This run uses the IHP SG13G2 PDK with a modified .lib file. The gates' delay, capacitance and power values were changed, so the results differ from those of the original IHP SG13G2. The other PDK files (.lef, .gds, wire RC) are unchanged.

<file path="src/rtl/pwm_core_pkg.sv">
// ---------------------------------------------------------------------------
// pwm_core_pkg
//   Shared definitions for the PWM block: CTRL / STATUS field positions and
//   the FSM state encoding. Also imported by the register interface and the
//   testbench so that all three agree on the word layout.
//
//   CTRL   : [0] EN, [1] POL, [7:4] PRESC, [DUTY_LSB +: CNT_WIDTH] DUTY,
//            [DUTY_LSB+CNT_WIDTH +: CNT_WIDTH] PERIOD (bits 3:2 ignored)
//   STATUS : [0] ACTIVE, [1] pwm_out, [2] UPD_PEND, [3] STOPPING,
//            [ST_CNT_LSB +: CNT_WIDTH] current counter value
// ---------------------------------------------------------------------------
package pwm_core_pkg;

    // CTRL word layout
    localparam int EN_BIT    = 0;
    localparam int POL_BIT   = 1;
    localparam int PRESC_LSB = 4;
    localparam int PRESC_W   = 4;
    localparam int DUTY_LSB  = 8;

    // STATUS word layout
    localparam int ST_ACTIVE_BIT = 0;
    localparam int ST_PWM_BIT    = 1;
    localparam int ST_UPD_BIT    = 2;
    localparam int ST_STOP_BIT   = 3;
    localparam int ST_CNT_LSB    = 16;

    // FSM encoding; the state is observable through STATUS:
    // IDLE = !ACTIVE, STOP = STOPPING, RUN = ACTIVE & !STOPPING.
    typedef enum logic [1:0] {
        ST_IDLE = 2'd0,
        ST_RUN  = 2'd1,
        ST_STOP = 2'd2
    } pwm_state_e;

    // PERIOD sits directly above DUTY, so its offset depends on counter width.
    function automatic int period_lsb(input int cnt_width);
        return DUTY_LSB + cnt_width;
    endfunction

endpackage

</file>
<file path="src/rtl/pwm_prescaler.sv">
// ---------------------------------------------------------------------------
// pwm_prescaler
//   Clock divider for the PWM counter. presc_cnt counts 0..div and wraps;
//   tick is high for the one clock in which presc_cnt == div, i.e. once every
//   (div+1) clocks.
//
//   clk      in   system clock
//   reset_n  in   asynchronous active-low reset
//   clr      in   synchronous clear of presc_cnt (idle, start, shadow load)
//   div      in   divide value (shadowed PRESC)
//   tick     out  counter advance enable
// ---------------------------------------------------------------------------
module pwm_prescaler (
    input  logic       clk,
    input  logic       reset_n,
    input  logic       clr,
    input  logic [3:0] div,
    output logic       tick
);

    logic [3:0] presc_cnt;

    assign tick = (presc_cnt == div);

    always_ff @(posedge clk or negedge reset_n) begin
        if (!reset_n) begin
            presc_cnt <= '0;
        end else if (clr || tick) begin
            presc_cnt <= '0;
        end else begin
            presc_cnt <= presc_cnt + 4'd1;
        end
    end

endmodule

</file>
<file path="src/rtl/pwm_core.sv">
// ---------------------------------------------------------------------------
// pwm_core
//   PWM generator behind the register interface. Period, duty, prescale and
//   polarity are captured into shadow registers on start and on every counter
//   wrap, so a CTRL write never produces a partial or glitched period.
//
//   clk          in   system clock
//   reset_n      in   asynchronous active-low reset
//   ctrl         in   live CTRL word
//   status       out  STATUS word (to register interface status_in)
//   pwm_out      out  registered PWM pin
//   period_tick  out  one-clock pulse after every counter wrap while active
//
//   Handshake: none. ctrl is a level-held register value, synchronous to clk;
//   status is a continuously valid level, no valid/ready involved.
// ---------------------------------------------------------------------------
module pwm_core
    import pwm_core_pkg::*;
#(
    parameter int DATA_WIDTH = 32,
    parameter int CNT_WIDTH  = 12
) (
    input  logic                  clk,
    input  logic                  reset_n,
    input  logic [DATA_WIDTH-1:0] ctrl,
    output logic [DATA_WIDTH-1:0] status,
    output logic                  pwm_out,
    output logic                  period_tick
);

    localparam int PERIOD_LSB = period_lsb(CNT_WIDTH);

    // Live CTRL fields
    logic                 ctrl_en;
    logic                 ctrl_pol;
    logic [PRESC_W-1:0]   ctrl_presc;
    logic [CNT_WIDTH-1:0] ctrl_duty;
    logic [CNT_WIDTH-1:0] ctrl_period;

    assign ctrl_en     = ctrl[EN_BIT];
    assign ctrl_pol    = ctrl[POL_BIT];
    assign ctrl_presc  = ctrl[PRESC_LSB +: PRESC_W];
    assign ctrl_duty   = ctrl[DUTY_LSB +: CNT_WIDTH];
    assign ctrl_period = ctrl[PERIOD_LSB +: CNT_WIDTH];

    logic unused_ctrl_bits;
    assign unused_ctrl_bits = ^ctrl[3:2];

    // State and shadows
    pwm_state_e           state;
    logic                 pol_sh;
    logic [PRESC_W-1:0]   presc_sh;
    logic [CNT_WIDTH-1:0] duty_sh;
    logic [CNT_WIDTH-1:0] period_sh;
    logic [CNT_WIDTH-1:0] cnt;

    logic active;
    logic tick;
    logic wrap;
    logic raw;
    logic load_sh;
    logic upd_pend;

    assign active = (state != ST_IDLE);
    assign wrap   = active && tick && (cnt == period_sh);
    assign raw    = (cnt < duty_sh);

    // Shadows load on start, and on any wrap that keeps the block running:
    // always in RUN (even if EN drops on the same edge), and in STOP only
    // when EN has come back. A STOP wrap with EN low ends in IDLE unloaded.
    assign load_sh = ((state == ST_IDLE) && ctrl_en) ||
                     (wrap && ((state == ST_RUN) || ctrl_en));

    assign upd_pend = active && ((ctrl_pol    != pol_sh)   ||
                                 (ctrl_presc  != presc_sh) ||
                                 (ctrl_duty   != duty_sh)  ||
                                 (ctrl_period != period_sh));

    // Prescaler held at 0 while idle so the first tick after start lands
    // exactly PRESC+1 clocks later; also restarted whenever shadows reload.
    pwm_prescaler u_prescaler (
        .clk     (clk),
        .reset_n (reset_n),
        .clr     (!active || load_sh),
        .div     (presc_sh),
        .tick    (tick)
    );

    // FSM
    always_ff @(posedge clk or negedge reset_n) begin
        if (!reset_n) begin
            state <= ST_IDLE;
        end else begin
            case (state)
                ST_IDLE: if (ctrl_en) state <= ST_RUN;
                ST_RUN:  if (!ctrl_en) state <= ST_STOP;
                ST_STOP: begin
                    if (ctrl_en)   state <= ST_RUN;
                    else if (wrap) state <= ST_IDLE;
                end
                default: state <= ST_IDLE;
            endcase
        end
    end

    // Shadow registers
    always_ff @(posedge clk or negedge reset_n) begin
        if (!reset_n) begin
            pol_sh    <= 1'b0;
            presc_sh  <= '0;
            duty_sh   <= '0;
            period_sh <= '0;
        end else if (load_sh) begin
            pol_sh    <= ctrl_pol;
            presc_sh  <= ctrl_presc;
            duty_sh   <= ctrl_duty;
            period_sh <= ctrl_period;
        end
    end

    // Period counter and registered outputs. pwm_out is computed from the
    // current cnt, so it trails cnt by one clock.
    always_ff @(posedge clk or negedge reset_n) begin
        if (!reset_n) begin
            cnt         <= '0;
            pwm_out     <= 1'b0;
            period_tick <= 1'b0;
        end else begin
            period_tick <= wrap;
            pwm_out     <= active ? (raw ^ pol_sh) : ctrl_pol;
            if (!active || wrap) begin
                cnt <= '0;
            end else if (tick) begin
                cnt <= cnt + 1'b1;
            end
        end
    end

    // STATUS packing
    always_comb begin
        status                            = '0;
        status[ST_ACTIVE_BIT]             = active;
        status[ST_PWM_BIT]                = pwm_out;
        status[ST_UPD_BIT]                = upd_pend;
        status[ST_STOP_BIT]               = (state == ST_STOP);
        status[ST_CNT_LSB +: CNT_WIDTH]   = cnt;
    end

endmodule
</file>
<file path="config.mk">
export PLATFORM = ihp-sg13g2
export DESIGN_NAME = pwm_core
export DESIGN_NICKNAME = d
export VERILOG_FILES = /design/src/rtl/pwm_core_pkg.sv /design/src/rtl/pwm_prescaler.sv /design/src/rtl/pwm_core.sv
export SDC_FILE = /design/constraint.sdc
export NUM_CORES = 1
export LEC_CHECK = 0
export ABC_AREA = 1
export BUFFER_PORTS_ARGS = -buffer_cell sg13g2_buf_2
export CELL_PAD_IN_SITES_DETAIL_PLACEMENT = 1
export CELL_PAD_IN_SITES_GLOBAL_PLACEMENT = 1
export CORE_MARGIN = 25
export CORE_UTILIZATION = 43
export CTS_BUF_LIST = sg13g2_buf_16
export DETAILED_ROUTE_END_ITERATION = 8
export LIB_FILES = /design/modified/sg13g2_stdcell_typ_1p20V_25C.lib
export PLACE_DENSITY_LB_ADDON = 0.15
export SLEW_MARGIN = 10
export SYNTH_ARGS = -nofsm -noshare
export SYNTH_HDL_FRONTEND = slang
export SYNTH_SLANG_ARGS = --single-unit
</file>
<file path="constraint.sdc">
create_clock -name clk -period 2.15 [get_ports clk]
set_input_delay 0.215 -clock clk [delete_from_list [all_inputs] [get_ports clk]]
set_output_delay 0.215 -clock clk [all_outputs]
set_load 0.02 [all_outputs]
</file>
<file path="ihp-sg13g2_excerpts/config.mk">
# Excerpt of ihp-sg13g2/config.mk
# A value set with ?= is a default, which the design's own settings replace.
export DONT_USE_CELLS += \
sg13g2_lgcp_1 \
sg13g2_sighold \
sg13g2_slgcp_1 \
sg13g2_dfrbp_2
export MIN_ROUTING_LAYER    ?= Metal2
export MAX_ROUTING_LAYER    ?= Metal5
</file>
<file path="ihp-sg13g2_excerpts/tech.lef">
# Excerpt of ihp-sg13g2/lef/sg13g2_tech.lef
LAYER Metal1
  TYPE ROUTING ;
  DIRECTION HORIZONTAL ;
  PITCH 0.42 ;
  WIDTH 0.16 ;
END Metal1
LAYER Metal2
  TYPE ROUTING ;
  DIRECTION VERTICAL ;
  PITCH 0.48 ;
  WIDTH 0.20 ;
END Metal2
LAYER Metal3
  TYPE ROUTING ;
  DIRECTION HORIZONTAL ;
  PITCH 0.42 ;
  WIDTH 0.20 ;
END Metal3
LAYER Metal4
  TYPE ROUTING ;
  DIRECTION VERTICAL ;
  PITCH 0.48 ;
  WIDTH 0.20 ;
END Metal4
LAYER Metal5
  TYPE ROUTING ;
  DIRECTION HORIZONTAL ;
  PITCH 0.42 ;
  WIDTH 0.20 ;
END Metal5
# Excerpt of ihp-sg13g2/lef/sg13g2_stdcell.lef
SITE CoreSite
  CLASS CORE ;
  SIZE 0.48 BY 3.78 ;
END CoreSite
</file>
<file path="ihp-sg13g2_excerpts/setRC.tcl">
# Excerpt of ihp-sg13g2/setRC.tcl
# Resistance in kohm and capacitance in pF, per um of wire. Final timing uses extracted values instead.
set_layer_rc -layer Metal2 -resistance 2.53519E-03 -capacitance 1.69121E-04
set_layer_rc -layer Metal3 -resistance 1.54329E-03 -capacitance 1.82832E-04
set_layer_rc -layer Metal4 -resistance 6.31424E-04 -capacitance 1.66454E-04
set_layer_rc -layer Metal5 -resistance 6.84051E-04 -capacitance 8.57431E-05
set_wire_rc -signal -resistance 2.07259E-03 -capacitance 1.73072E-04
set_wire_rc -clock -resistance 2.48603E-03 -capacitance 1.44812E-04
</file>
<file path="ihp-sg13g2_excerpts/modified/cells.lib">
/* Modified .lib (not the original IHP SG13G2 values) */
/* An excerpt, not the whole library; the values are the modified ones that the flow read. It holds,
   for a selection of cell families, the type with the most total area after synthesis of the first
   run. Some cells of the worst setup path after synthesis of the first run are included. Some of
   that path's arcs have their delay table, with only the index points near the path's slews and
   loads. Of an arc's conditions, only those that set its delay on the path are kept. Further tables
   are examples, with their first few index points only. Everything else is left out. */
/* /design/modified/sg13g2_stdcell_typ_1p20V_25C.lib (modified) */
library (sg13g2_stdcell_typ_1p20V_25C) {
  delay_model : table_lookup;
  capacitive_load_unit (1,pf);
  leakage_power_unit : "1pW";
  time_unit : "1ns";
  voltage_unit : "1V";
  nom_voltage : 1.2;
  power_lut_template (POWER_7x7ds1) {
    variable_1 : input_transition_time;
    variable_2 : total_output_net_capacitance;
  }
  lu_table_template (TIMING_DELAY_7x7ds1) {
    variable_1 : input_net_transition;
    variable_2 : total_output_net_capacitance;
  }
  power_lut_template (passive_POWER_7x1ds1) {
    variable_1 : input_transition_time;
  }
  cell (sg13g2_a21oi_1) {
    area : 9.072;
    cell_leakage_power : 147.675;
    pin (Y) {
      direction : "output";
      function : "!((A1*A2)+B1)";
      max_capacitance : 0.3;
      timing () {
        related_pin : "B1";
        timing_sense : negative_unate;
        timing_type : combinational;
        when : "(A1 * !A2)";
        cell_fall (TIMING_DELAY_7x7ds1) {
          index_1 ("0.0186, 0.0966, 0.174");
          index_2 ("0.001, 0.0234");
          values ( \
            "0.0351725, 0.117478", \
            "0.0695966, 0.190426", \
            "0.087915, 0.24493" \
          );
        }
      }
    }
    pin (A1) {
      direction : "input";
      capacitance : 0.0022303;
    }
    pin (A2) {
      direction : "input";
      capacitance : 0.00225662;
    }
    pin (B1) {
      direction : "input";
      capacitance : 0.00212993;
    }
  }
  cell (sg13g2_buf_1) {
    area : 7.2576;
    cell_leakage_power : 126.865;
    pin (X) {
      direction : "output";
      function : "A";
      max_capacitance : 0.3;
    }
    pin (A) {
      direction : "input";
      capacitance : 0.00174281;
    }
  }
  cell (sg13g2_buf_8) {
    area : 23.5872;
    pin (X) {
      direction : "output";
      function : "A";
      max_capacitance : 2.4;
      timing () {
        related_pin : "A";
        timing_sense : positive_unate;
        timing_type : combinational;
        cell_rise (TIMING_DELAY_7x7ds1) {
          index_1 ("0.0966, 0.174, 0.3294");
          index_2 ("0.001, 0.1872");
          values ( \
            "0.103046, 0.184465", \
            "0.130104, 0.213682", \
            "0.169228, 0.257716" \
          );
        }
      }
    }
    pin (A) {
      direction : "input";
      capacitance : 0.00659565;
    }
  }
  cell (sg13g2_dfrbpq_1) {
    area : 48.9888;
    cell_leakage_power : 658.566;
    pin (Q) {
      direction : "output";
      function : "IQ";
      max_capacitance : 0.3;
      timing () {
        related_pin : "CLK";
        timing_sense : non_unate;
        timing_type : rising_edge;
        cell_rise (TIMING_DELAY_7x7ds1) {
          index_1 ("0.0186, 0.0966");
          index_2 ("0.0234, 0.039, 0.0648");
          values ( \
            "0.321256, 0.384064, 0.488276", \
            "0.376568, 0.439544, 0.543237" \
          );
        }
      }
    }
    pin (CLK) {
      direction : "input";
      capacitance : 0.00243732;
      internal_power () {
        rise_power (passive_POWER_7x1ds1) {
          index_1 ("0.0186, 0.0966");
          values ( \
            "0.0152446, 0.0147115" \
          );
        }
      }
    }
    pin (D) {
      direction : "input";
      capacitance : 0.00124927;
    }
    pin (RESET_B) {
      direction : "input";
      capacitance : 0.00447626;
    }
    ff (IQ,IQN) {
      clear : "RESET_B'";
      clocked_on : "CLK";
      next_state : "D";
    }
  }
  cell (sg13g2_inv_1) {
    area : 5.4432;
    cell_leakage_power : 72.4537;
    pin (Y) {
      direction : "output";
      function : "!(A)";
      max_capacitance : 0.3;
    }
    pin (A) {
      direction : "input";
      capacitance : 0.00229396;
    }
  }
  cell (sg13g2_inv_2) {
    area : 7.2576;
    pin (Y) {
      direction : "output";
      function : "!(A)";
      max_capacitance : 0.6;
      timing () {
        related_pin : "A";
        timing_sense : negative_unate;
        timing_type : combinational;
        cell_fall (TIMING_DELAY_7x7ds1) {
          index_1 ("0.0966, 0.174");
          index_2 ("0.001, 0.0468");
          values ( \
            "0.0379821, 0.130146", \
            "0.047688, 0.167821" \
          );
        }
      }
    }
    pin (A) {
      direction : "input";
      capacitance : 0.0045399;
    }
  }
  cell (sg13g2_mux2_1) {
    area : 18.144;
    cell_leakage_power : 472.971;
    pin (X) {
      direction : "output";
      function : "(!S*A0)+(S*A1)";
      max_capacitance : 0.3;
      timing () {
        related_pin : "A0";
        timing_sense : positive_unate;
        timing_type : combinational;
        cell_rise (TIMING_DELAY_7x7ds1) {
          index_1 ("0.0186, 0.0966");
          index_2 ("0.001, 0.0234");
          values ( \
            "0.0738744, 0.139909", \
            "0.107082, 0.173428" \
          );
        }
      }
    }
    pin (A0) {
      direction : "input";
      capacitance : 0.00247469;
    }
    pin (A1) {
      direction : "input";
      capacitance : 0.0025673;
    }
    pin (S) {
      direction : "input";
      capacitance : 0.00449478;
    }
  }
  cell (sg13g2_nand2_1) {
    area : 7.2576;
    cell_leakage_power : 165.741;
    pin (Y) {
      direction : "output";
      function : "!(A*B)";
      max_capacitance : 0.3;
    }
    pin (A) {
      direction : "input";
      capacitance : 0.00305909;
    }
    pin (B) {
      direction : "input";
      capacitance : 0.00315681;
    }
  }
  cell (sg13g2_nand2_2) {
    area : 10.8864;
    pin (Y) {
      direction : "output";
      function : "!(A*B)";
      max_capacitance : 0.6;
      timing () {
        related_pin : "A";
        timing_sense : negative_unate;
        timing_type : combinational;
        cell_fall (TIMING_DELAY_7x7ds1) {
          index_1 ("0.0186, 0.0966");
          index_2 ("0.001, 0.0468, 0.078");
          values ( \
            "0.0363643, 0.168318, 0.25543", \
            "0.0637501, 0.222549, 0.31072" \
          );
        }
      }
    }
    pin (A) {
      direction : "input";
      capacitance : 0.00592712;
    }
    pin (B) {
      direction : "input";
      capacitance : 0.00605592;
    }
  }
  cell (sg13g2_nor2_1) {
    area : 7.2576;
    cell_leakage_power : 98.679;
    pin (Y) {
      direction : "output";
      function : "!(A+B)";
      max_capacitance : 0.3;
      internal_power () {
        related_pin : "B";
        rise_power (POWER_7x7ds1) {
          index_1 ("0.0186, 0.0966");
          index_2 ("0.001, 0.0234, 0.039");
          values ( \
            "0.00395054, 0.00468944, 0.00469388", \
            "0.003803, 0.00424148, 0.00430429" \
          );
        }
      }
    }
    pin (A) {
      direction : "input";
      capacitance : 0.0022501;
    }
    pin (B) {
      direction : "input";
      capacitance : 0.0021601;
    }
  }
  cell (sg13g2_nor3_2) {
    area : 16.3296;
    pin (Y) {
      direction : "output";
      function : "!(A+B+C)";
      max_capacitance : 0.6;
      timing () {
        related_pin : "C";
        timing_sense : negative_unate;
        timing_type : combinational;
        cell_rise (TIMING_DELAY_7x7ds1) {
          index_1 ("0.0186, 0.0966");
          index_2 ("0.001, 0.0468");
          values ( \
            "0.0592613, 0.324513", \
            "0.0889951, 0.362034" \
          );
        }
      }
    }
    pin (A) {
      direction : "input";
      capacitance : 0.00426217;
    }
    pin (B) {
      direction : "input";
      capacitance : 0.00425633;
    }
    pin (C) {
      direction : "input";
      capacitance : 0.00412317;
    }
  }
  cell (sg13g2_o21ai_1) {
    area : 9.072;
    cell_leakage_power : 160.833;
    pin (Y) {
      direction : "output";
      function : "!((A1+A2)*B1)";
      max_capacitance : 0.3;
      timing () {
        related_pin : "A2";
        timing_sense : negative_unate;
        timing_type : combinational;
        cell_rise (TIMING_DELAY_7x7ds1) {
          index_1 ("0.0966, 0.174");
          index_2 ("0.001, 0.0234");
          values ( \
            "0.0799866, 0.229313", \
            "0.0987732, 0.260983" \
          );
        }
      }
    }
    pin (A1) {
      direction : "input";
      capacitance : 0.00333783;
    }
    pin (A2) {
      direction : "input";
      capacitance : 0.00330719;
    }
    pin (B1) {
      direction : "input";
      capacitance : 0.00317753;
    }
  }
  cell (sg13g2_or3_1) {
    area : 12.7008;
    cell_leakage_power : 159.719;
    pin (X) {
      direction : "output";
      function : "(A+B+C)";
      max_capacitance : 0.3;
      timing () {
        related_pin : "A";
        timing_sense : positive_unate;
        timing_type : combinational;
        cell_rise (TIMING_DELAY_7x7ds1) {
          index_1 ("0.0186, 0.0966, 0.174");
          index_2 ("0.001, 0.0234, 0.039");
          values ( \
            "0.0613286, 0.125587, 0.167112", \
            "0.10017, 0.164803, 0.20629", \
            "0.126577, 0.192248, 0.233698" \
          );
        }
      }
    }
    pin (A) {
      direction : "input";
      capacitance : 0.00230886;
    }
    pin (B) {
      direction : "input";
      capacitance : 0.00224959;
    }
    pin (C) {
      direction : "input";
      capacitance : 0.00213874;
    }
  }
  cell (sg13g2_tielo) {
    area : 7.2576;
    cell_leakage_power : 95.4492;
    pin (L_LO) {
      direction : "output";
      function : "0";
    }
  }
  cell (sg13g2_xnor2_1) {
    area : 14.5152;
    cell_leakage_power : 373.953;
    pin (Y) {
      direction : "output";
      function : "!(A^B)";
      max_capacitance : 0.3;
      timing () {
        related_pin : "A";
        timing_sense : non_unate;
        timing_type : combinational;
        cell_rise (TIMING_DELAY_7x7ds1) {
          index_1 ("0.0186, 0.0966");
          index_2 ("0.001, 0.0234");
          values ( \
            "0.0522203, 0.178958", \
            "0.0786603, 0.20984" \
          );
        }
      }
      internal_power () {
        related_pin : "B";
        rise_power (POWER_7x7ds1) {
          index_1 ("0.0186, 0.0966");
          index_2 ("0.001, 0.0234, 0.039");
          values ( \
            "0.010182, 0.0101396, 0.00990865", \
            "0.00975036, 0.00995215, 0.00990312" \
          );
        }
      }
    }
    pin (A) {
      direction : "input";
      capacitance : 0.00421634;
    }
    pin (B) {
      direction : "input";
      capacitance : 0.00381623;
    }
  }
}
</file>
The following results are with the modified .lib, not the original.
# After elaboration in Yosys (flattened, before gate mapping)
# Index checks and enable logic that the tools add are counted.
[word_totals] register_bits=49 latch_bits=0 ram_bits=0 rom_bits=0 inputBits=34 out_inout_bits=34 word_cells=51 mem_count=0
[op_classes] addsub=2 mul=0 div_mod_pow=0 magnitude_cmp=1 eq_ne=11 shift=0 n_mux=9 bitwise_logic=1 n_reduce_logical=18
[ops] cell="two-way mux 12 bit" n=2
[ops] cell="inequality test 12 bit" n=2
[ops] cell="adder 12 x 1 -> 12 bit, second input constant" n=1
[ops] cell="== test 12 bit" n=1
[ops] cell="< comparator 12 bit" n=1
[ops] cell="logical OR 1 bit" n=8
[ops] cell="two-way mux 2 bit" n=4
[ops] cell="case mux 2 bit (3 select lines)" n=1
[ops] cell="logical AND 1 bit" n=5
[ops] cell="adder 4 x 1 -> 4 bit, second input constant" n=1
[ops] cell="== test 4 bit" n=1
[ops] cell="two-way mux 4 bit" n=1
[ops] cell="inequality test 2 bit, second input constant" n=2
[ops] cell="inequality test 4 bit" n=1
[ops] cell="nonzero test 2 bit" n=2
[ops] cell="inequality test 3 x 2 -> 1 bit, second input constant" n=1
[ops] cell="AND reduction 3 bit" n=1
[ops] cell="== test 2 x 1 -> 1 bit, second input constant" n=1
[ops] cell="== test 2 bit, second input constant" n=1
[ops] cell="zero test 2 bit" n=1
[ops] cell="zero test 1 bit" n=1
[ops] cell="two-way mux 1 bit" n=1
[ops] cell="inequality test 1 bit" n=1
[ops] cell="bitwise XOR 1 bit" n=1

# Longest topological paths before layout
# Gate-level depths: netlist of the first run.
[logic_depth] depth_word=8 mapped_depth=15 depth_no_buf=15

# Hierarchy
# A second synthesis of the first run with hierarchy kept.
[hier_totals] hier_cells=360 area_unflattened_um2=5384.9
[modules_own_cells] mod="pwm_core" instances=1 cells_each=337 area_per_inst_um2=4985.7 seq_area_each_um2=2204.5
[modules_own_cells] mod="pwm_prescaler" instances=1 cells_each=23 area_per_inst_um2=399.2 seq_area_each_um2=196.0

# Worst setup path after synthesis of the first run
# OpenSTA, ideal clock, no wires.
[synth_path] path_type="flip-flop to flip-flop" start="register cnt[2]" end="register cnt[11]" setup_ps=193 arrival_ps=1511 t_required_ps=1957 setup_slack_ps=446 path_stages_with_launch=13 path_buffers=1 synth_period_minus_slack_ps=1704 cell_sequence="dfrbpq_1 buf_8 nand3_1 nor2_2 nand2_2 nor2_2 nand2_2 nor3_2 inv_2 nor2_2 nand3_1 o21ai_1 a21oi_1"
[synth_via] elab_chain_len=4 elab_cells_between_ends=7 cone_classes="add/sub (1); eq/ne (1); mux (2); reduce/logical (3)"
[synth_rtl] element="start, declared" line="pwm_core.sv:55" rtl="logic [CNT_WIDTH-1:0] cnt;"
[synth_rtl] element="start signal, assigned" line="pwm_core.sv:134" rtl="cnt <= cnt + 1'b1;"
[synth_rtl] element="branches (longest 4 deep; another with adder 12 x 1 -> 12 bit)"
# Parallel ways; which one is timed is not known. The select of a mux whose other input is x is not followed.
# A chain may end at the register's enable or synchronous reset.

# Worst setup path in the final report of the first run
[layout_path] start="register period_sh[4]" end="register state[1]"
[layout_via] elab_chain_len=4
[layout_rtl] element="start, declared" line="pwm_core.sv:54" rtl="logic [CNT_WIDTH-1:0] period_sh;"
[layout_rtl] element="start signal, assigned" line="pwm_core.sv:117" rtl="period_sh <= ctrl_period;"
[layout_rtl] element="== test 12 bit" line="pwm_core.sv:65" rtl="assign wrap = active && tick && (cnt == period_sh);"
[layout_rtl] element="logical AND 1 bit" line="pwm_core.sv:65"
[layout_rtl] element="inequality test 3 x 2 -> 1 bit (no source line)"
[layout_rtl] element="AND reduction 3 bit (no source line)"
[layout_rtl] element="end signal, assigned" line="pwm_core.sv:92" rtl="state <= ST_IDLE;"
[layout_rtl] element="end signal, assigned" line="pwm_core.sv:95" rtl="ST_IDLE: if (ctrl_en) state <= ST_RUN;"
[layout_rtl] element="end signal, assigned" line="pwm_core.sv:96" rtl="ST_RUN: if (!ctrl_en) state <= ST_STOP;"
[layout_rtl] element="end, declared" line="pwm_core.sv:50" rtl="pwm_state_e state;"
# Every way passes these cells.

# Cells and area after synthesis of the first run, for the excerpt's cell types
[synth_cells_by_type] cell="dfrbpq_1" n=49 area_um2=2400.5
[synth_cells_by_type] cell="xnor2_1" n=25 area_um2=362.9
[synth_cells_by_type] cell="nor2_1" n=42 area_um2=304.8
[synth_cells_by_type] cell="o21ai_1" n=33 area_um2=299.4
[synth_cells_by_type] cell="nand2_1" n=39 area_um2=283.0
[synth_cells_by_type] cell="inv_1" n=50 area_um2=272.2
[synth_cells_by_type] cell="mux2_1" n=9 area_um2=163.3
[synth_cells_by_type] cell="buf_1" n=19 area_um2=137.9
[synth_cells_by_type] cell="a21oi_1" n=9 area_um2=81.6
[synth_cells_by_type] cell="buf_8" n=3 area_um2=70.8
[synth_cells_by_type] cell="inv_2" n=3 area_um2=21.8
[synth_cells_by_type] cell="nand2_2" n=2 area_um2=21.8
[synth_cells_by_type] cell="nor3_2" n=1 area_um2=16.3
[synth_cells_by_type] cell="or3_1" n=1 area_um2=12.7
[synth_cells_by_type] cell="tielo" n=1 area_um2=7.3
[synth_cells_by_type] cell="other types (11)" n=78 area_um2=881.6
[synth_cells_by_type] cell="total" n=364 area_um2=5337.7

# Cell delays on the worst setup path before layout of the first run
# OpenSTA, ideal clock, no wires.
[synth_path_start] path_type="flip-flop to flip-flop" launch_clock_arrival_ns=0.0000
[synth_arcs] cell="dfrbpq_1" pins="CLK->Q" edges="rise->rise" in_slew_ns=0.0000 fanout=2 output_load_pF=0.0267 cell_delay_ns=0.3214
[synth_arcs] cell="buf_8" pins="A->X" edges="rise->rise" in_slew_ns=0.1687 fanout=7 output_load_pF=0.0219 cell_delay_ns=0.1376
[synth_arcs] cell="nand3_1" pins="C->Y" edges="rise->fall" in_slew_ns=0.0347 fanout=2 output_load_pF=0.0063 cell_delay_ns=0.1242
[synth_arcs] cell="nor2_2" pins="B->Y" edges="fall->rise" in_slew_ns=0.1369 fanout=2 output_load_pF=0.0077 cell_delay_ns=0.1080
[synth_arcs] cell="nand2_2" pins="A->Y" edges="rise->fall" in_slew_ns=0.0891 fanout=3 output_load_pF=0.0101 cell_delay_ns=0.0922
[synth_arcs] cell="nor2_2" pins="B->Y" edges="fall->rise" in_slew_ns=0.0858 fanout=2 output_load_pF=0.0099 cell_delay_ns=0.1028
[synth_arcs] cell="nand2_2" pins="A->Y" edges="rise->fall" in_slew_ns=0.0883 fanout=3 output_load_pF=0.0109 cell_delay_ns=0.0946
[synth_arcs] cell="nor3_2" pins="C->Y" edges="fall->rise" in_slew_ns=0.0949 fanout=2 output_load_pF=0.0069 cell_delay_ns=0.1236
[synth_arcs] cell="inv_2" pins="A->Y" edges="rise->fall" in_slew_ns=0.1160 fanout=2 output_load_pF=0.0070 cell_delay_ns=0.0535
[synth_arcs] cell="nor2_2" pins="B->Y" edges="fall->rise" in_slew_ns=0.0368 fanout=3 output_load_pF=0.0098 cell_delay_ns=0.0818
[synth_arcs] cell="nand3_1" pins="A->Y" edges="rise->fall" in_slew_ns=0.0800 fanout=2 output_load_pF=0.0053 cell_delay_ns=0.1207
[synth_arcs] cell="o21ai_1" pins="A2->Y" edges="fall->rise" in_slew_ns=0.1157 fanout=1 output_load_pF=0.0022 cell_delay_ns=0.0927
[synth_arcs] cell="a21oi_1" pins="B1->Y" edges="rise->fall" in_slew_ns=0.0667 fanout=1 output_load_pF=0.0013 cell_delay_ns=0.0576
[synth_capture] arrival_ns=1.5108 t_required_ns=1.9570 setup_slack_ns=0.4462

The following results are with the modified .lib, not the original.
==> metrics.yaml, run 1 <==
floorplanning:
  io_pins: 68
  tapCellCount: 0
  coreArea_um2: 12200
  die_height_um: 161
  die_x_um: 161
  dieArea_um2: 26100
  rows: 29
  start_util_pct: 43.9
detailed_routing:
  wl_metal3_um: 5470
  wl_um: 12500
  antenna_left: 0
  drtPass1Iterations: 4
  wl_metal4_um: 97
  viasPerCell: 5.50
  wl_metal2_um: 6920
  first_iter_violations: 125
  routedWlPerCell_um: 27.4
  post-route-drc-count: 0
  vias: 2507
power_and_ir_drop:
  p_total_w: 0.00362
  p_per_area_nw_per_um2: 563
  ir_worst_vdd_mv: 12.8
  cellLeakagePower_nw: 550
critical_path:
  crit_chain: "inv_1 -> nor2_1 -> nor4_2 -> nand4_1 -> nor3_2 -> buf_1 -> buf_1 -> buf_1 -> buf_1 -> buf_1 -> buf_1 -> buf_1 -> buf_1 -> inv_1 -> a21oi_1 -> nor2_1"
  crit_path_top_delay_cell: "dfrbpq_1"
  reg2reg_slack_ns: 0.12
  path_depth: 16
  startpoint_type: "flop"
  criticalPathCategory: "flop to flop"
  crit_top_cell: "buf_1"
  worstReg2RegEnd: "state[1]"
  critPathMaxFanout: 3
  cp_data_required_time_ns: 2.15
  cp-end-kind: "flop"
  crit_arrival_ns: 2.03
  crit_path_end: "state[1]"
  cpPeakStageDelay_ns: 0.27
  cp_top_family: "simple AND/OR/NAND/NOR gates"
  r2r_start: "period_sh[4]"
  crit_path_start: "period_sh[4]"
  cp.buffers_inverters: 10
  reg2regPathDepth: 16
logic_synthesis:
  yosys.area_share.simple_pct: 20.5
  yosysSeqAreaShare_pct: 45.0
  synth.cell_area_um2: 5340
  synth.distinct_cells: 26
  synth_cells: 364
  synth_xor_area_share_pct: 12.0
  synth_mux_area_share_pct: 3.06
  synth_flop_cell: "dfrbpq_1"
  avgSynthCellArea_um2: 14.7
  ys_seq_elements: 49
  synth-compound-area-share_pct: 9.41
  synth_area_leader_cell: "dfrbpq_1"
  synth.area.top_cells: "dfrbpq_1 (45%), xnor2_1 (6.8%), nor2_1 (5.7%), o21ai_1 (5.6%), nand2_1 (5.3%)"
  synth_top_area_share_pct: 45.0
  synth_comb_area_leader: "simple AND/OR/NAND/NOR gates"
  synth-warning-count: 1
flow_run:
  max_cap_violations: 0
sta:
  timing.final.crit_share_pct: 94.6
  finClkSkew_ns: 0.00321
  fmax_mhz: 492
  worst_slack_ns: 0.117
  drv_fanout: 0
  drv_slew: 0
  tightest_slew_ns: 0.337
  finalSetupViolCount: 0
  period_needed_ns: 2.03
  slew_headroom_pct: 86.5
  hold_viol: 0
cells_and_area:
  area_growth_pct: 20.3
  drive_above_1_share_pct: 16.9
  antenna_cells: 0
  utilization_pct: 52.8
  nets: 485
clock_network:
  path_clk_slew_ns: 0.03
  tritoncts: "done"
  clk_latency_ns: 0.17
  cts_made_buffers: 9
  cts_max_level: 3
  clock_sinks: 49
  cts_buffer_depth: 2
  cts_root_buffer: "buf_16"
global_routing:
  grt_pass1_vias: 2760
  antenna_found_initial: 0
  track_usage_pct: 6.67
  grt.overflow.total: 0
  grt_max_degree: 9
  grt_pass1_wl_um: 19200
placement:
  port_buffers: 49
  place_congestion: 0.503
  dpl_worst_slack_ns: 0.0845
  dpl.hpwl_um: 10400
outcome:
  status: "finished clean"
hold_path:
  min_path_type: "input port to flop"
-- state kept, by name (all words and copies together), names as in the netlist --
register and cells:
presc_sh 4, period_tick 1, u_prescaler.presc_cnt 4, duty_sh 12
period_sh 12, pol_sh 1, cnt 12, state 2
pwm_out 1
-- cells in the mapped netlist (5+ instances only) --
| cell | n |
|---|---|
| nor2_1 | 42 |
| nand2_1 | 39 |
| nor2b_1 | 12 |
| nand4_1 | 9 |
| xnor2_1 | 25 |
| mux2_1 | 9 |
| a21oi_1 | 9 |
| inv_1 | 50 |
| dfrbpq_1 | 49 |
| buf_1 | 19 |
| o21ai_1 | 33 |
| nor3_1 | 9 |
| a22oi_1 | 6 |
| xor2_1 | 19 |
| nor4_1 | 8 |
| nor2_2 | 5 |
-- per-stage QoR --
stage | setup TNS (ns) | cells | hold slack (ns) | instance area (um^2)
5_1_grt | -0.00365 | 456 | 0.194 | 6420
2_1_floorplan | 0 | 379 | 0.293 | 5450
6_report | 0 | 456 | 0.220 | 6420
4_1_cts | 0 | 446 | 0.205 | 6300
3_5_place_dp | 0 | 430 | 0.403 | 5860
3_3_place_gp | 0 | 430 | 0.377 | 5860
-- kinds of logic after synthesis --
| logic type | count (synthesis) |
|---|---|
| buf+inv | 78 |
| compound gates | 52 |
| simple gates | 131 |
| xor+xnor | 44 |
| other cells | 1 |
| flops | 49 |
| mux | 9 |
-- per-layer routing --
layer | part of all wire (%) | global-route usage (%)
Metal2 | 55 | 16.8
Metal3 | 44 | 10.6
Metal4 | 0.78 | 0
Metal5 | 0 | 0
-- power breakdown --
| part | internal, W | switching (W) |
|---|---|---|
| combinational | 0.000315 | 0.000263 |
| clock | 0.000726 | 0.000255 |
| sequential | 0.00196 | 0.0000909 |
| total | 0.00301 | 0.000609 |
-- timing repair --
action	CTS	global route
setup buffers	0	10
endpoints found under the setup margin	0	16
hold buffers	0	0
resized for setup	0	8
-- worst min-delay path by stage --
| stage | slack, ns | to | cells after the start | startpoint |
|---|---|---|---|---|
| after global placement | 0.38 | state[1] | 2 | ctrl[0] |
| after floorplan | 0.29 | state[1] | 1 | ctrl[0] |
| after global routing | 0.19 | state[1] | 2 | ctrl[0] |
| final | 0.22 | state[1] | 2 | ctrl[0] |
| after CTS | 0.20 | state[1] | 2 | ctrl[0] |
| after detailed placement | 0.40 | state[1] | 2 | ctrl[0] |
-- cell type report --
cell class              instances  area (um^2)
tie cells                      16          116
fillers                       861         5740
repair buffers                 86          744
clock inverters                 7         38.1
clock buffers                   9          408
multi-input cells             236         2420
flip-flops and latches         49         2400
inverters                      53          294
-- worst reg2reg max path: stages, from the launching register on --
cell and delay, ns:
dfrbpq_1 0.27, inv_1 0.06, nor2_1 0.08, nor4_2 0.19, nand4_1 0.23, nor3_2 0.22, buf_1 0.12, buf_1 0.07
buf_1 0.07, buf_1 0.07, buf_1 0.07, buf_1 0.07, buf_1 0.07, buf_1 0.07, inv_1 0.03, a21oi_1 0.09
nor2_1 0.07
-- placed cells by master, fill, tap and decap left out --
cell type and count:
a21o_1 1, a21oi_1 9, a221oi_1 3, a22oi_1 6, buf_1 31, buf_16 9, buf_2 53, buf_4 1
buf_8 1, dfrbpq_1 49, inv_1 57, inv_2 3, mux2_1 9, nand2_1 39, nand2_2 2, nand3_1 3
nand4_1 9, nor2_1 42, nor2_2 5, nor2b_1 12, nor3_1 8, nor3_2 2, nor4_1 7, nor4_2 1
o21ai_1 33, or3_1 1, tielo 16, xnor2_1 25, xor2_1 19
Note: power is estimated with default switching activity, not from simulation.
==> run 2: changes to the inputs <==
Settings changed: CORE_ASPECT_RATIO set to 1.1.
The following results are with the modified .lib, not the original.
==> run 2 against run 1 <==
Largest power group unchanged. Die area about the same. Non-clock buffer count down 9. Via count up 0.44%. Combinational power about the same. Largest cell class unchanged. Design area down 1.4%. Clock power down 0.7%. Global-route usage about the same. Worst hold slack worse by 0.011 ns. Cell count down 2.0%.
==> metrics.yaml, run 2 (synthesis gave the netlist of run 1 again) <==
floorplanning:
  tapCellCount: 0  # unchanged
  coreArea_um2: 12000  # was 12200 um^2
  rows: 30  # was 29
  io_pins: 68  # unchanged
  dieArea_um2: 26100  # about the same
  start_util_pct: 44.6  # was 43.9%
  die_x_um: 156  # was 161 um
  die_height_um: 167  # was 161 um
critical_path:
  cp-end-kind: "output port"  # was flop
  criticalPathCategory: "flop to output port"  # was flop to flop
  critPathMaxFanout: 4  # was 3
  cpPeakStageDelay_ns: 0.32  # was 0.27 ns
  crit_chain: "xnor2_1 -> nand4_1 -> nor4_1 -> buf_1 -> nand4_1 -> nor4_1 -> nor2_1 -> buf_2"  # was inv_1 -> nor2_1 -> nor4_2 -> nand4_1 -> nor3_2 -> buf_1 -> buf_1 -> buf_1 -> buf_1 -> buf_1 -> buf_1 -> buf_1 -> buf_1 -> inv_1 -> a21oi_1 -> nor2_1
  cp_data_required_time_ns: 1.93  # was 2.15 ns
  crit_arrival_ns: 1.76  # was 2.03 ns
  startpoint_type: "flop"  # unchanged
  crit_path_top_delay_cell: "dfrbpq_1"  # unchanged
detailed_routing:
  wl_um: 12500  # about the same
  routedWlPerCell_um: 27.9  # was 27.4 um
  viasPerCell: 5.63  # was 5.50
  drtPass1Iterations: 4  # unchanged
  vias: 2518  # was 2507
  antenna_left: 0  # unchanged
  post-route-drc-count: 0  # unchanged
  first_iter_violations: 118  # was 125
clock_network:
  clk_latency_ns: 0.17  # about the same
  tritoncts: "done"  # unchanged
  path_clk_slew_ns: 0.03  # about the same
  cts_max_level: 3  # unchanged
  cts.hold.buffers_added: 0  # unchanged
  cts_made_buffers: 9  # unchanged
  cts_buffer_depth: 2  # unchanged
  clock_sinks: 49  # unchanged
  cts_root_buffer: "buf_16"  # unchanged
sta:
  finalSetupViolCount: 0  # unchanged
  fin_hold_ws_ns: 0.209  # was 0.220 ns
  fin_setup_tns_ns: 0  # unchanged
  fmax_mhz: 507  # was 492 MHz
  rsz0062_at_grt: "false"
  tightest_slew_ns: 0.323  # was 0.337 ns
  finClkSkew_ns: 0.00263  # was 0.00321 ns
  slew_headroom_pct: 87.1  # was 86.5%
  hold_viol: 0  # unchanged
  period_needed_ns: 1.97  # was 2.03 ns
  timing.final.crit_share_pct: 91.7  # was 94.6%
  drv_fanout: 0  # unchanged
  drv_slew: 0  # unchanged
cells_and_area:
  top_regs: "cnt x12, duty_sh x12, period_sh x12"  # unchanged
  final_cell_mix: "inv_1 (57), buf_2 (57), dfrbpq_1 (49)"  # was inv_1 (57), buf_2 (53), dfrbpq_1 (49)
  utilization_pct: 52.9  # was 52.8%
  area_growth_pct: 18.6  # was 20.3%
  nets: 476  # was 485
  n_fill_cell: 831  # was 861
  final_area_um2: 6330  # was 6420 um^2
  drive_above_1_share_pct: 17.7  # was 16.9%
  antenna_cells: 0  # unchanged
flow_run:
  max_cap_violations: 0  # unchanged
power_and_ir_drop:
  cellLeakagePower_nw: 540  # was 550 nW
  p_total_w: 0.00361  # was 0.00362 W
  ir_worst_vdd_mv: 27.3  # was 12.8 mV
  p_per_area_nw_per_um2: 570  # was 563 nW/um^2
global_routing:
  grt_pass1_vias: 2737  # was 2760
  grt_pass1_wl_um: 19400  # was 19200 um
  grt_max_degree: 9  # unchanged
  track_usage_pct: 6.70  # was 6.67%
  antenna_found_initial: 0  # unchanged
  grt.overflow.total: 0  # unchanged
placement:
  dpl_cell_area_um2: 5860  # about the same
  place_congestion: 0.518  # was 0.503
  dpl.hpwl_um: 10500  # was 10400 um
  port_buffers: 49  # unchanged
outcome:
  status: "finished clean"  # unchanged
hold_path:
  min_path_type: "input port to flop"  # unchanged
-- run 2: area by class of cell --
type	count	area, um^2	share of cell area [%]
Inverter	53	294	4.64
Multi-Input combinational cell	236	2410	38.1
Clock inverter	7	38.1	0.602
Clock buffer	9	408	6.45
Sequential cell	49	2400	37.9
Timing Repair Buffer	77	662	10.5
Tie cell	16	116	1.83
-- run 2: final timing paths --
kind | endpoint | startpoint | cells past startpoint | slack, ns
worst min register to register | duty_sh[0] | duty_sh[0] | 2 | 0.43
worst max register to register | presc_sh[0] | period_sh[4] | 10 | 0.21
worst max-delay path | status[2] | period_sh[9] | 8 | 0.18
max in group asynchronous | cnt[11] | reset_n | 3 | 1.16
worst min-delay path | state[1] | ctrl[0] | 2 | 0.21
min in group asynchronous | duty_sh[5] | reset_n | 1 | 0.36
-- run 2: per-layer routing --
| metal | up-vias | GRT usage [%] | wire length, um |
|---|---|---|---|
| Metal3 | 17 | 10.4 | 5450 |
| Metal5 | - | 0 | 0 |
| Metal1 | 1345 | - | - |
| Metal2 | 1156 | 17.1 | 6940 |
| Metal4 | 0 | 0 | 102 |
-- run 2: repair_timing --
| action | CTS | global route |
|---|---|---|
| resized for setup | 0 | 8 |
| endpoints found under the setup margin | 0 | 25 |
| setup buffers | 0 | 0 |
-- run 2: critical path: cells and delay by family, from the launching register on --
kind          cells  cell delay [ns]
flops             1             0.32
simple gates      5             0.86
buf+inv           2             0.29
xor+xnor          1             0.12
-- run 2: where the power goes --
| group | switching (W) | internal (W) |
|---|---|---|
| combinational | 0.000266 | 0.000309 |
| sequential | 0.0000920 | 0.00197 |
| clock | 0.000248 | 0.000726 |
-- run 2: stage by stage --
step / instances / setup WS [ns]
final: 447 / 0.178
after global routing: 447 / 0.000340
after CTS: 447 / 0.103
after detailed placement: 431 / 0.129
after global placement: 431 / 0.165
after floorplan: 379 / 0.446
